$ cat src/rtl/video_pkg.sv
// Shared definitions for the pixel-clock video pipeline control blocks.
`timescale 1ns/1ps
package video_pkg;

    localparam int unsigned FRAME_COUNT_W = 8;

    typedef enum logic [1:0] {
        WAIT_LOCK = 2'd0,
        STABLE    = 2'd1,
        PRIME     = 2'd2,
        ACTIVE    = 2'd3
    } seq_state_t;

endpackage

$ cat src/rtl/btn_debounce.sv
// Push-button synchroniser and debouncer; emits a 1-cycle pulse per accepted press.
`timescale 1ns/1ps
module btn_debounce #(
    parameter int unsigned C_debounce_bits = 16
) (
    input  logic clk,
    input  logic reset,
    input  logic btn,
    output logic press
);

    logic                       btn_meta;
    logic                       btn_sync;
    logic                       level_q;
    logic                       debounced;
    logic [C_debounce_bits-1:0] stable_cnt;
    logic                       settled;

    assign settled = (stable_cnt == '1);
    // level_q is the level that has been stable for stable_cnt cycles
    assign press   = settled & level_q & ~debounced;

    always_ff @(posedge clk or posedge reset) begin
        if (reset) begin
            btn_meta   <= 1'b0;
            btn_sync   <= 1'b0;
            level_q    <= 1'b0;
            debounced  <= 1'b0;
            stable_cnt <= '0;
        end else begin
            btn_meta <= btn;
            btn_sync <= btn_meta;
            level_q  <= btn_sync;
            if (btn_sync != level_q) begin
                stable_cnt <= '0;
            end else if (!settled) begin
                stable_cnt <= stable_cnt + 1'b1;
            end
            if (settled) begin
                debounced <= level_q;
            end
        end
    end

endmodule

$ cat src/rtl/dvi_video_sequencer.sv
// Start-up and mode sequencer: PLL lock qualification, blank priming frames,
// and frame-aligned test-picture toggling for the DVI pipeline.
`timescale 1ns/1ps
module dvi_video_sequencer
    import video_pkg::*;
#(
    parameter int unsigned C_lock_wait     = 1024,
    parameter int unsigned C_blank_frames  = 2,
    parameter int unsigned C_debounce_bits = 16
) (
    input  logic                     clk_pixel,
    input  logic                     reset,
    input  logic                     pll_locked,
    input  logic                     btn_mode,
    input  logic                     vga_vsync,
    output logic                     vga_reset,
    output logic                     force_blank,
    output logic                     test_picture,
    output logic [FRAME_COUNT_W-1:0] frame_count,
    output logic [1:0]               state
);

    localparam int unsigned LOCK_W  = $clog2(C_lock_wait);
    localparam int unsigned BLANK_W = $clog2(C_blank_frames + 1);
    localparam logic [LOCK_W-1:0]  LOCK_LAST  = LOCK_W'(C_lock_wait - 1);
    localparam logic [BLANK_W-1:0] BLANK_LAST = BLANK_W'(C_blank_frames - 1);

    seq_state_t         cur;
    seq_state_t         nxt;
    logic               lock_meta;
    logic               lock;
    logic               vsync_q;
    logic               fs;
    logic               press;
    logic               pending;
    logic [LOCK_W-1:0]  lock_cnt;
    logic [BLANK_W-1:0] blank_cnt;

    btn_debounce #(
        .C_debounce_bits(C_debounce_bits)
    ) u_btn_debounce (
        .clk  (clk_pixel),
        .reset(reset),
        .btn  (btn_mode),
        .press(press)
    );

    assign fs          = vga_vsync & ~vsync_q & ~vga_reset;
    assign vga_reset   = (cur == WAIT_LOCK) || (cur == STABLE);
    assign force_blank = (cur != ACTIVE);
    assign state       = cur;

    always_ff @(posedge clk_pixel or posedge reset) begin
        if (reset) begin
            cur <= WAIT_LOCK;
        end else begin
            cur <= nxt;
        end
    end

    always_comb begin
        nxt = cur;
        if (!lock) begin
            nxt = WAIT_LOCK;
        end else begin
            case (cur)
                WAIT_LOCK: nxt = STABLE;
                STABLE:    if (lock_cnt == LOCK_LAST) nxt = PRIME;
                PRIME:     if (fs && (blank_cnt == BLANK_LAST)) nxt = ACTIVE;
                ACTIVE:    nxt = ACTIVE;
            endcase
        end
    end

    always_ff @(posedge clk_pixel or posedge reset) begin
        if (reset) begin
            lock_meta    <= 1'b0;
            lock         <= 1'b0;
            vsync_q      <= 1'b0;
            lock_cnt     <= '0;
            blank_cnt    <= '0;
            frame_count  <= '0;
            pending      <= 1'b0;
            test_picture <= 1'b1;
        end else begin
            lock_meta <= pll_locked;
            lock      <= lock_meta;
            vsync_q   <= vga_vsync;

            lock_cnt <= (cur == STABLE) ? lock_cnt + 1'b1 : '0;

            if (cur != PRIME) begin
                blank_cnt <= '0;
            end else if (fs) begin
                blank_cnt <= blank_cnt + 1'b1;
            end

            if (!lock || (cur != ACTIVE)) begin
                frame_count <= '0;
            end else if (fs) begin
                frame_count <= frame_count + 1'b1;
            end

            // Lock loss outranks a frame start; a press coinciding with fs waits for the next one
            if (!lock) begin
                pending <= 1'b0;
            end else if ((cur == ACTIVE) && fs && pending) begin
                test_picture <= ~test_picture;
                pending      <= 1'b0;
            end else if (press) begin
                pending <= 1'b1;
            end
        end
    end

endmodule
$ cat config.mk
export PLATFORM = asap7
export DESIGN_NAME = dvi_video_sequencer
export DESIGN_NICKNAME = d
export VERILOG_FILES = /design/src/rtl/video_pkg.sv /design/src/rtl/btn_debounce.sv /design/src/rtl/dvi_video_sequencer.sv
export SDC_FILE = /design/constraint.sdc
export NUM_CORES = 1
export LEC_CHECK = 0
export BUFFER_PORTS_ARGS = -buffer_cell BUFx2_ASAP7_75t_R
export CORE_MARGIN = 2
export CORE_UTILIZATION = 64
export CORNER = BC
export CTS_CLUSTER_DIAMETER = 15
export DETAILED_ROUTE_END_ITERATION = 12
export MAX_ROUTING_LAYER = M5
export PLACE_DENSITY = 0.86
export SLEW_MARGIN = 20
export SYNTH_ARGS = -nofsm -noshare
export SYNTH_HDL_FRONTEND = slang
export SYNTH_SLANG_ARGS = --single-unit
$ cat constraint.sdc
# times in ps, capacitances in fF
create_clock -name clk_pixel -period 320 [get_ports clk_pixel]
set_input_delay 48 -clock clk_pixel [delete_from_list [all_inputs] [get_ports clk_pixel]]
set_output_delay 48 -clock clk_pixel [all_outputs]
set_load 2 [all_outputs]
==> flow_summary.ini, run 1 <==
[clock_network]
cts-buffers-inserted = 5
cts.sinks = 47
clk_path_buf_depth = 2
root_buffer = BUFx2
cts_post_setup_buffers_inserted = 0
cts_hold_buf = 0
cts_max_level = 2
cts_tree = built
clk_pin_slew_worst_paths_ps = 28
clock_latency_ps = 40
post_cts_resized = 0

[worst_setup_path]
startpoint_type = register
crit_arrival_ps = 255
r2r_cells = 5
end_kind = register
critPathKind = reg -> reg
r2r_slack_ps = 94
critical_path.max_fanout = 8
r2r-end = u_btn_debounce.stable_cnt[14]$_DFFE_PP0P_
rr_startpoint = u_btn_debounce.stable_cnt[0]$_DFFE_PP0P_
critPathRequiredTime_ps = 348

[synth]
synth_largest_area_cell = DFFASRHQNx1
yosys-top-cells-count = 47 x DFFASRHQNx1, 22 x AND3x1, 20 x INVx1, 16 x NAND2x1, 14 x OR3x1
ys.flop_type = DFFASRHQNx1
synth_most_common_cell = DFFASRHQNx1
syn-instance-count = 204
yosys-top-cells-area = DFFASRHQNx1 55%, AND3x1 5.9%, NAND2x1 4.3%
ys_seq_area_frac = 0.547
netlist_area_um2 = 32.6
ys_ff_latch = 47
syn-mean-instance-area_um2 = 0.160
synth_top_area_frac = 0.547
synth.distinct_cells = 26
ys_warn_count = 1
async_reset_ff_frac = 1.00

[routing]
dr_wl_m3_um = 234
wl_per_cell_um = 1.49
drt_iter0_markers = 49
drc = 0
m4RoutedLength_um = 41
ant_nets = 0
num_vias = 1989
wl_um = 478
wl_m2_um = 195
first_pass_iters = 3
vias_per_cell = 6.22
top_layer = M5

[timing]
rsz0062_at_grt = no
hold_violations = 0
hold_ws_ps = 3.76
setup_ws_ps = 93.6
setup_violations = 0
fin_crit_sh = 0.707
fin_skew_ps = 4.51
relSlewSlack = 0.644
timing.final.max_slew_violations = 0
post-route-min-period_ps = 226
tightest_slew_ps = 114
finalSetupTns_ps = 0
fmax_mhz = 4420

[run]
cap_violations = 0

[grt]
grt_first_pass_wirelength_um = 803
grt_use_total = 0.0633
grt_overflow = 0
grt_pass1_vias = 1789
grt_max_degree = 30

[power_and_ir_drop]
ir_drop_uv = 1970
power.density_nw_per_um2 = 7060
leakagePower_nw = 15.9
total_power_mw = 0.264

[placement]
dpl_cell_area_um2 = 36.9
post-dp-hpwl_um = 363
dp_cells = 313
place_ws_ps = 98.2
finalWeightedCongestion = 0.608
numPortBuffers = 17

[worst_hold_path]
whs_path_depth = 1
hp-class = in -> reg
min_to = lock_meta$_DFF_PP0_
hp-start = pll_locked

[cells_and_area]
nets = 275
post-route-util = 0.784
drive_gt1_frac = 0.233
postLayoutCellArea_um2 = 37.4
finalNonFillerCells = 320
area_growth_pct = 14.8
n_antenna_cell = 0

[floorplan]
die_h_um = 11.1
die_x_um = 11.1
dieArea_um2 = 124
start_util = 0.682
ios = 18
rows = 25
core_area_um2 = 47.7

[outcome]
outcome = complete, no violations
## worst max-delay path, stage by stage (launching register included)
cell         delay, ps
DFFASRHQNx1         65
OR5x1               42
OR3x1               29
OR5x1               38
XOR2x2              27
AND2x4              13
## placed cells by master (no fill, tap or decap)
| master | netlist | layout |
|---|---|---|
| AND2x2 | 7 | 7 |
| AND2x4 | 1 | 1 |
| AND3x1 | 22 | 22 |
| AND3x2 | 1 | 1 |
| AO21x1 | 3 | 3 |
| AOI211x1 | 1 | 1 |
| AOI21x1 | 3 | 3 |
| BUFx2 | 3 | 23 |
| BUFx3 | 0 | 1 |
| DFFASRHQNx1 | 47 | 47 |
| INVx1 | 20 | 20 |
| INVx3 | 0 | 1 |
| NAND2x1 | 16 | 16 |
| NOR2x1 | 9 | 9 |
| NOR3x1 | 1 | 1 |
| OA211x2 | 3 | 3 |
| OA21x2 | 3 | 3 |
| OAI21x1 | 9 | 9 |
| OR2x2 | 10 | 10 |
| OR3x1 | 14 | 14 |
| OR3x2 | 1 | 1 |
| OR4x1 | 9 | 9 |
| OR5x1 | 6 | 6 |
| TIEHIx1 | 1 | 47 |
| XNOR2x2 | 5 | 5 |
| XOR2x2 | 7 | 7 |
## where the power goes
| part | switching [mW] | internal (mW) | total (mW) |
|---|---|---|---|
| combinational | 0.0170 | 0.00898 | 0.0260 |
| clock | 0.0664 | 0.0271 | 0.0934 |
| sequential | 0.00796 | 0.137 | 0.145 |
| total | 0.0913 | 0.173 | 0.264 |
## state kept, by name, indices dropped and copies added, names as in the netlist
signal / cells
blank_cnt: 2
u_btn_debounce.btn_meta: 1
frame_count: 8
u_btn_debounce.level_q: 1
pending: 1
lock_cnt: 10
lock_meta: 1
u_btn_debounce.btn_sync: 1
test_picture: 1
lock: 1
state: 2
u_btn_debounce.stable_cnt: 16
vsync_q: 1
u_btn_debounce.debounced: 1
## worst max path at each step
stage | start | end | slack, ps | cells past startpoint
2_1_floorplan | u_btn_debounce.stable_cnt[6]$_DFFE_PP0P_ | u_btn_debounce.stable_cnt[14]$_DFFE_PP0P_ | 107 | 5
3_3_place_gp | u_btn_debounce.stable_cnt[0]$_DFFE_PP0P_ | u_btn_debounce.stable_cnt[14]$_DFFE_PP0P_ | 101 | 5
3_5_place_dp | u_btn_debounce.stable_cnt[0]$_DFFE_PP0P_ | u_btn_debounce.stable_cnt[14]$_DFFE_PP0P_ | 98 | 5
4_1_cts | u_btn_debounce.stable_cnt[0]$_DFFE_PP0P_ | u_btn_debounce.stable_cnt[14]$_DFFE_PP0P_ | 94 | 5
5_1_grt | u_btn_debounce.stable_cnt[0]$_DFFE_PP0P_ | u_btn_debounce.stable_cnt[14]$_DFFE_PP0P_ | 89 | 5
6_report | u_btn_debounce.stable_cnt[0]$_DFFE_PP0P_ | u_btn_debounce.stable_cnt[14]$_DFFE_PP0P_ | 94 | 5
## routing by layer
layer  global-route usage  vias to the layer above
M6                      -                        0
M2                  0.111                     1108
M5                 0.0120                        0
M4                 0.0178                       10
M3                 0.0954                      101
M1                      -                      770
M7                      -                        -
## cells by family (layout without fill, tap and decap cells)
group	count (synthesis)	in the layout	share of synthesized area
xor+xnor	12	12	0.0591
compound gates	22	22	0.0765
flops	47	47	0.547
buf+inv	25	45	0.0416
other cells	1	47	0.00134
simple gates	97	97	0.275
## cell type report
| cell class | count | area, um^2 |
|---|---|---|
| multi-input combinational | 131 | 13.4 |
| fill | 241 | 10.3 |
| clock inverter | 1 | 0.0729 |
| sequential | 47 | 17.8 |
| tap | 50 | 1.46 |
| clock buffer | 6 | 0.437 |
| tie | 47 | 2.06 |
| inverter | 20 | 0.875 |
| timing repair buffer | 18 | 1.33 |
(Power assumes the default switching activity.)
==> run 2: changes to the inputs <==
--- a/config.mk
+++ b/config.mk
@@ -7,12 +7,12 @@
 export LEC_CHECK = 0
 export BUFFER_PORTS_ARGS = -buffer_cell BUFx2_ASAP7_75t_R
 export CORE_MARGIN = 2
-export CORE_UTILIZATION = 64
+export CORE_UTILIZATION = 60
 export CORNER = BC
 export CTS_CLUSTER_DIAMETER = 15
 export DETAILED_ROUTE_END_ITERATION = 12
 export MAX_ROUTING_LAYER = M5
-export PLACE_DENSITY = 0.86
+export PLACE_DENSITY = 0.81
 export SLEW_MARGIN = 20
 export SYNTH_ARGS = -nofsm -noshare
 export SYNTH_HDL_FRONTEND = slang
==> constraint.sdc (replaced) <==
# times in ps, capacitances in fF
create_clock -name clk_pixel -period 220 [get_ports clk_pixel]
set_input_delay 33 -clock clk_pixel [delete_from_list [all_inputs] [get_ports clk_pixel]]
set_output_delay 33 -clock clk_pixel [all_outputs]
set_load 2 [all_outputs]
==> run 2 against run 1 <==
  * Clock power rose by 100%
  * Wire length increased by 3.8%
  * Worst hold slack better by 2.1 ps
  * Die area increased by 4.2%
  * Register-to-register slack worse by 84 ps
  * Fmax up 7.6%
  * Sequential power is 41% higher
  * Critical path depth stayed put
  * Count of clock-buffer cells in the layout rose by 1
  * Power up 69%
  * Clock skew down 0.26 ps
  * Global-route usage grew 0.061 points
==> flow_summary.ini, run 2 (synthesis gave the netlist of run 1 again) <==
[floorplan]
die_x_um = 11.4
rows = 26
start_util = 0.637
ios = 18
core_area_um2 = 51.2
dieArea_um2 = 129
die_h_um = 11.4

[grt]
grt_max_degree = 27
grt_use_total = 0.0639
grt_pass1_vias = 1969
grt_overflow = 0
grt_first_pass_wirelength_um = 819

[clock_network]
cts_post_setup_buffers_inserted = 0
cts_tree = built
clock_latency_ps = 41
clk_path_buf_depth = 2
root_buffer = BUFx2
clk_pin_slew_worst_paths_ps = 31
cts-buffers-inserted = 5
cts_max_level = 2
cts.sinks = 47

[routing]
drt_iter0_markers = 66
num_vias = 2049
wl_per_cell_um = 1.46
wl_um = 496
first_pass_iters = 4
vias_per_cell = 6.04
ant_nets = 0
drc = 0

[timing]
post-route-min-period_ps = 210
tightest_slew_ps = 91.4
rsz0062_at_grt = no
timing.final.max_slew_violations = 0
fmax_mhz = 4750
hold_violations = 0
relSlewSlack = 0.714
fin_crit_sh = 0.956
setup_violations = 0
fin_skew_ps = 4.24
finalSetupTns_ps = 0
setup_ws_ps = 9.61

[cells_and_area]
multiInputGateArea_um2 = 13.4
n_antenna_cell = 0
fill_cells = 269
final_cell_mix = 47 x DFFASRHQNx1, 47 x TIEHIx1, 28 x BUFx2
top_regs = u_btn_debounce.stable_cnt x16, lock_cnt x10, frame_count x8
post-route-util = 0.766
largest_reg_flops = 16
area_growth_pct = 20.2
top_register = u_btn_debounce.stable_cnt
nets = 291
seq_area_um2 = 17.8
drive_gt1_frac = 0.279

[worst_setup_path]
startpoint_type = register
r2r_cells = 5
rr_startpoint = lock_cnt[2]$_DFF_PP0_
r2r_slack_ps = 10
crit_arrival_ps = 238
critPathRequiredTime_ps = 248
end_kind = register
critPathKind = reg -> reg
r2r-end = state[1]$_DFFE_PP0P_
critical_path.max_fanout = 5

[worst_hold_path]
hp-class = in -> async

[placement]
numPortBuffers = 17
finalWeightedCongestion = 0.590
place_ws_ps = 14.7
post-dp-hpwl_um = 382

[outcome]
outcome = complete, no violations

[power_and_ir_drop]
leakagePower_nw = 17.8
power.density_nw_per_um2 = 11400
total_power_mw = 0.445
ir_drop_uv = 3050

[run]
cap_violations = 0
## run 2: changes by cell type in the layout (fill, tap and decap cells not counted)
cell,before,now
BUFx3,1,10
BUFx2,23,28
BUFx12,0,1
BUFx6f,0,1
BUFx8,0,1
## run 2: timing repair
item / CTS / global route
endpoints found under the hold margin: 3 / 0
hold buffers: 6 / 0
resized for setup: 0 / 0
setup endpoints to repair: 0 / 0
## run 2: cell type report
type / instances / share of cell area
flip-flops and latches: 47 / 0.455
multi-input cells: 131 / 0.341
repair buffers: 34 / 0.0688
tie cells: 47 / 0.0525
well taps: 52 / 0.0387
inverters: 20 / 0.0223
clock buffers: 7 / 0.0197
clock inverters: 1 / 0.00186
## run 2: how the worst max path moves through the flow
stage	startpoint	to	slack [ps]	depth (start not counted)
global route	lock_cnt[2]$_DFF_PP0_	state[1]$_DFFE_PP0P_	6	5
finish	lock_cnt[2]$_DFF_PP0_	state[1]$_DFFE_PP0P_	10	5
floorplan	u_btn_debounce.stable_cnt[6]$_DFFE_PP0P_	u_btn_debounce.stable_cnt[14]$_DFFE_PP0P_	7	5
detailed placement	u_btn_debounce.stable_cnt[5]$_DFFE_PP0P_	u_btn_debounce.stable_cnt[14]$_DFFE_PP0P_	15	5
CTS	lock_cnt[2]$_DFF_PP0_	state[1]$_DFFE_PP0P_	11	5
global placement	u_btn_debounce.stable_cnt[5]$_DFFE_PP0P_	u_btn_debounce.stable_cnt[14]$_DFFE_PP0P_	17	5
## run 2: critical path, cell delays in order (launching register included)
cell	delay, ps
DFFASRHQNx1	54
OR5x1	44
OR3x1	31
OR3x2	33
OR3x1	24
AOI21x1	10
## run 2: metrics by stage
step,cell area (um^2),cells,hold WS [ps]
after floorplan,34.6,250,23.0
after global placement,37.9,325,31.1
after detailed placement,37.9,325,31.3
after CTS,39.2,339,6.03
after global routing,39.2,339,5.68
final,39.2,339,5.86
## run 2: per-layer routing
| layer | vias up | routed length [um] | track usage |
|---|---|---|---|
| M1 | 803 | - | - |
| M2 | 1121 | 181 | 0.101 |
| M3 | 110 | 253 | 0.105 |
| M4 | 15 | 45 | 0.0149 |
| M5 | 0 | 16 | 0.0173 |
| M6 | 0 | 0 | - |
| M7 | - | 0 | - |
## run 2: report_power, final
part           internal [mW]  switching, mW
Combinational         0.0205         0.0318
Clock                 0.0850          0.103
Sequential             0.199        0.00612
==> run 3: changes to the inputs <==
--- a/config.mk
+++ b/config.mk
@@ -12,7 +12,7 @@
 export CTS_CLUSTER_DIAMETER = 15
 export DETAILED_ROUTE_END_ITERATION = 12
 export MAX_ROUTING_LAYER = M5
-export PLACE_DENSITY = 0.81
+export PLACE_DENSITY_LB_ADDON = 0.12
 export SLEW_MARGIN = 20
 export SYNTH_ARGS = -nofsm -noshare
 export SYNTH_HDL_FRONTEND = slang
==> run 3 against run 2 <==
  * Final cell count decreased by 0.29%
  * Global-route usage is 0.18 points higher
  * First-iteration DRC count grew 4.5%
  * Count of clock-buffer cells in the layout is 2 lower
  * Critical path type unchanged
  * Final area is 0.89% lower
==> flow_summary.ini, run 3 (synthesis gave the netlist of run 1 again) <==
[worst_setup_path]
startpoint_type = register
r2r_slack_ps = 10
critical_path.max_fanout = 4
r2r-end = u_btn_debounce.stable_cnt[14]$_DFFE_PP0P_
crit_arrival_ps = 239
critPathRequiredTime_ps = 249
rr_startpoint = u_btn_debounce.stable_cnt[3]$_DFFE_PP0P_
end_kind = register
r2r_cells = 5
critPathKind = reg -> reg

[cells_and_area]
largest_reg_flops = 16
top_register = u_btn_debounce.stable_cnt
fill_cells = 258
final_cell_mix = 47 x DFFASRHQNx1, 47 x TIEHIx1, 28 x BUFx2
top_regs = u_btn_debounce.stable_cnt x16, lock_cnt x10, frame_count x8
postLayoutCellArea_um2 = 38.8
n_antenna_cell = 0
area_growth_pct = 19.2
nets = 290
drive_gt1_frac = 0.276

[power_and_ir_drop]
leakagePower_nw = 17.3
ir_drop_uv = 3370
total_power_mw = 0.411
power.density_nw_per_um2 = 10600

[timing]
setup_ws_ps = 9.83
finalSetupTns_ps = 0
fin_skew_ps = 4.82
hold_violations = 0
fmax_mhz = 4760
fin_crit_sh = 0.955
setup_violations = 0
timing.final.max_slew_violations = 0
rsz0062_at_grt = no
relSlewSlack = 0.798
post-route-min-period_ps = 210
tightest_slew_ps = 64.7

[routing]
vias_per_cell = 6.28
num_vias = 2122
ant_nets = 0
drc = 0
first_pass_iters = 2
wl_um = 524
wl_per_cell_um = 1.55
drt_iter0_markers = 69

[floorplan]
core_area_um2 = 51.2
start_util = 0.637
ios = 18
rows = 26
die_x_um = 11.4
dieArea_um2 = 129
die_h_um = 11.4

[placement]
post-dp-hpwl_um = 391
dpl_cell_area_um2 = 37.7
finalWeightedCongestion = 0.621
numPortBuffers = 17
place_ws_ps = 14.6

[clock_network]
cts_tree = built
cts_max_level = 2
cts-buffers-inserted = 5
post_cts_resized = 0
clk_path_buf_depth = 2
cts.sinks = 47
clk_pin_slew_worst_paths_ps = 34
cts_post_setup_buffers_inserted = 0
clock_latency_ps = 43
root_buffer = BUFx2

[grt]
grt_pass1_vias = 1876
grt_first_pass_wirelength_um = 852
grt_overflow = 0
grt_use_total = 0.0657
grt_max_degree = 30

[run]
cap_violations = 0

[worst_hold_path]
hp-class = in -> async

[outcome]
outcome = complete, no violations
## run 3: changes by cell type in the layout (fill, tap and decap cells not counted), sizes merged
cell	before	now
BUF	41	38
INV	21	23
## run 3: worst max-delay path: stages (launching register included)
cell and delay, ps:
DFFASRHQNx1 58, OR3x1 31, OR3x1 28, OR5x1 38
XOR2x2 28, AND2x4 13
## run 3: repair_timing
item | 4_1_cts | 5_1_grt
hold buffers | 6 | 0
endpoints found under the hold margin | 3 | 0
endpoints found under the setup margin | 0 | 0
## run 3: worst max-delay path by stage
stage                                                   from                                         to  slack [ps]  cells past startpoint
floorplan           u_btn_debounce.stable_cnt[6]$_DFFE_PP0P_  u_btn_debounce.stable_cnt[14]$_DFFE_PP0P_           7                      5
global placement    u_btn_debounce.stable_cnt[5]$_DFFE_PP0P_  u_btn_debounce.stable_cnt[14]$_DFFE_PP0P_          17                      5
detailed placement  u_btn_debounce.stable_cnt[5]$_DFFE_PP0P_  u_btn_debounce.stable_cnt[14]$_DFFE_PP0P_          15                      5
CTS                 u_btn_debounce.stable_cnt[3]$_DFFE_PP0P_  u_btn_debounce.stable_cnt[14]$_DFFE_PP0P_          11                      5
global route        u_btn_debounce.stable_cnt[6]$_DFFE_PP0P_  u_btn_debounce.stable_cnt[14]$_DFFE_PP0P_           7                      5
finish              u_btn_debounce.stable_cnt[3]$_DFFE_PP0P_  u_btn_debounce.stable_cnt[14]$_DFFE_PP0P_          10                      5
## run 3: through the flow
step | hold slack (ps) | utilization | cells
after detailed placement | 31.3 | 0.738 | 324
after CTS | 5.93 | 0.759 | 338
final | 5.35 | 0.759 | 338
after global routing | 3.48 | 0.759 | 338
after global placement | 30.9 | 0.738 | 324
after floorplan | 23.0 | - | 250
## run 3: area by class of cell
class	instances	area, um^2	area share
Timing Repair Buffer	33	2.55	0.0657
Clock inverter	3	0.277	0.00713
Sequential cell	47	17.8	0.459
Clock buffer	5	0.365	0.00939
Multi-Input combinational cell	131	13.4	0.344
Tap cell	52	1.52	0.0391
Inverter	20	0.875	0.0225
Tie cell	47	2.06	0.0529
## run 3: power breakdown
group          total, mW  leakage [nW]  switching [mW]  internal, mW
registers          0.205          4.85         0.00655         0.199
logic             0.0509          12.1          0.0316        0.0193
clock network      0.155         0.429           0.113        0.0419
## run 3: routing by layer
metal  global-route usage  up-vias  wire (um)
M2                  0.104     1191        185
M4                 0.0162       13         44
M7                      -        -          0
M3                  0.110      117        281
M1                      -      801          -
M6                      -        0          0
M5                 0.0137        0         12
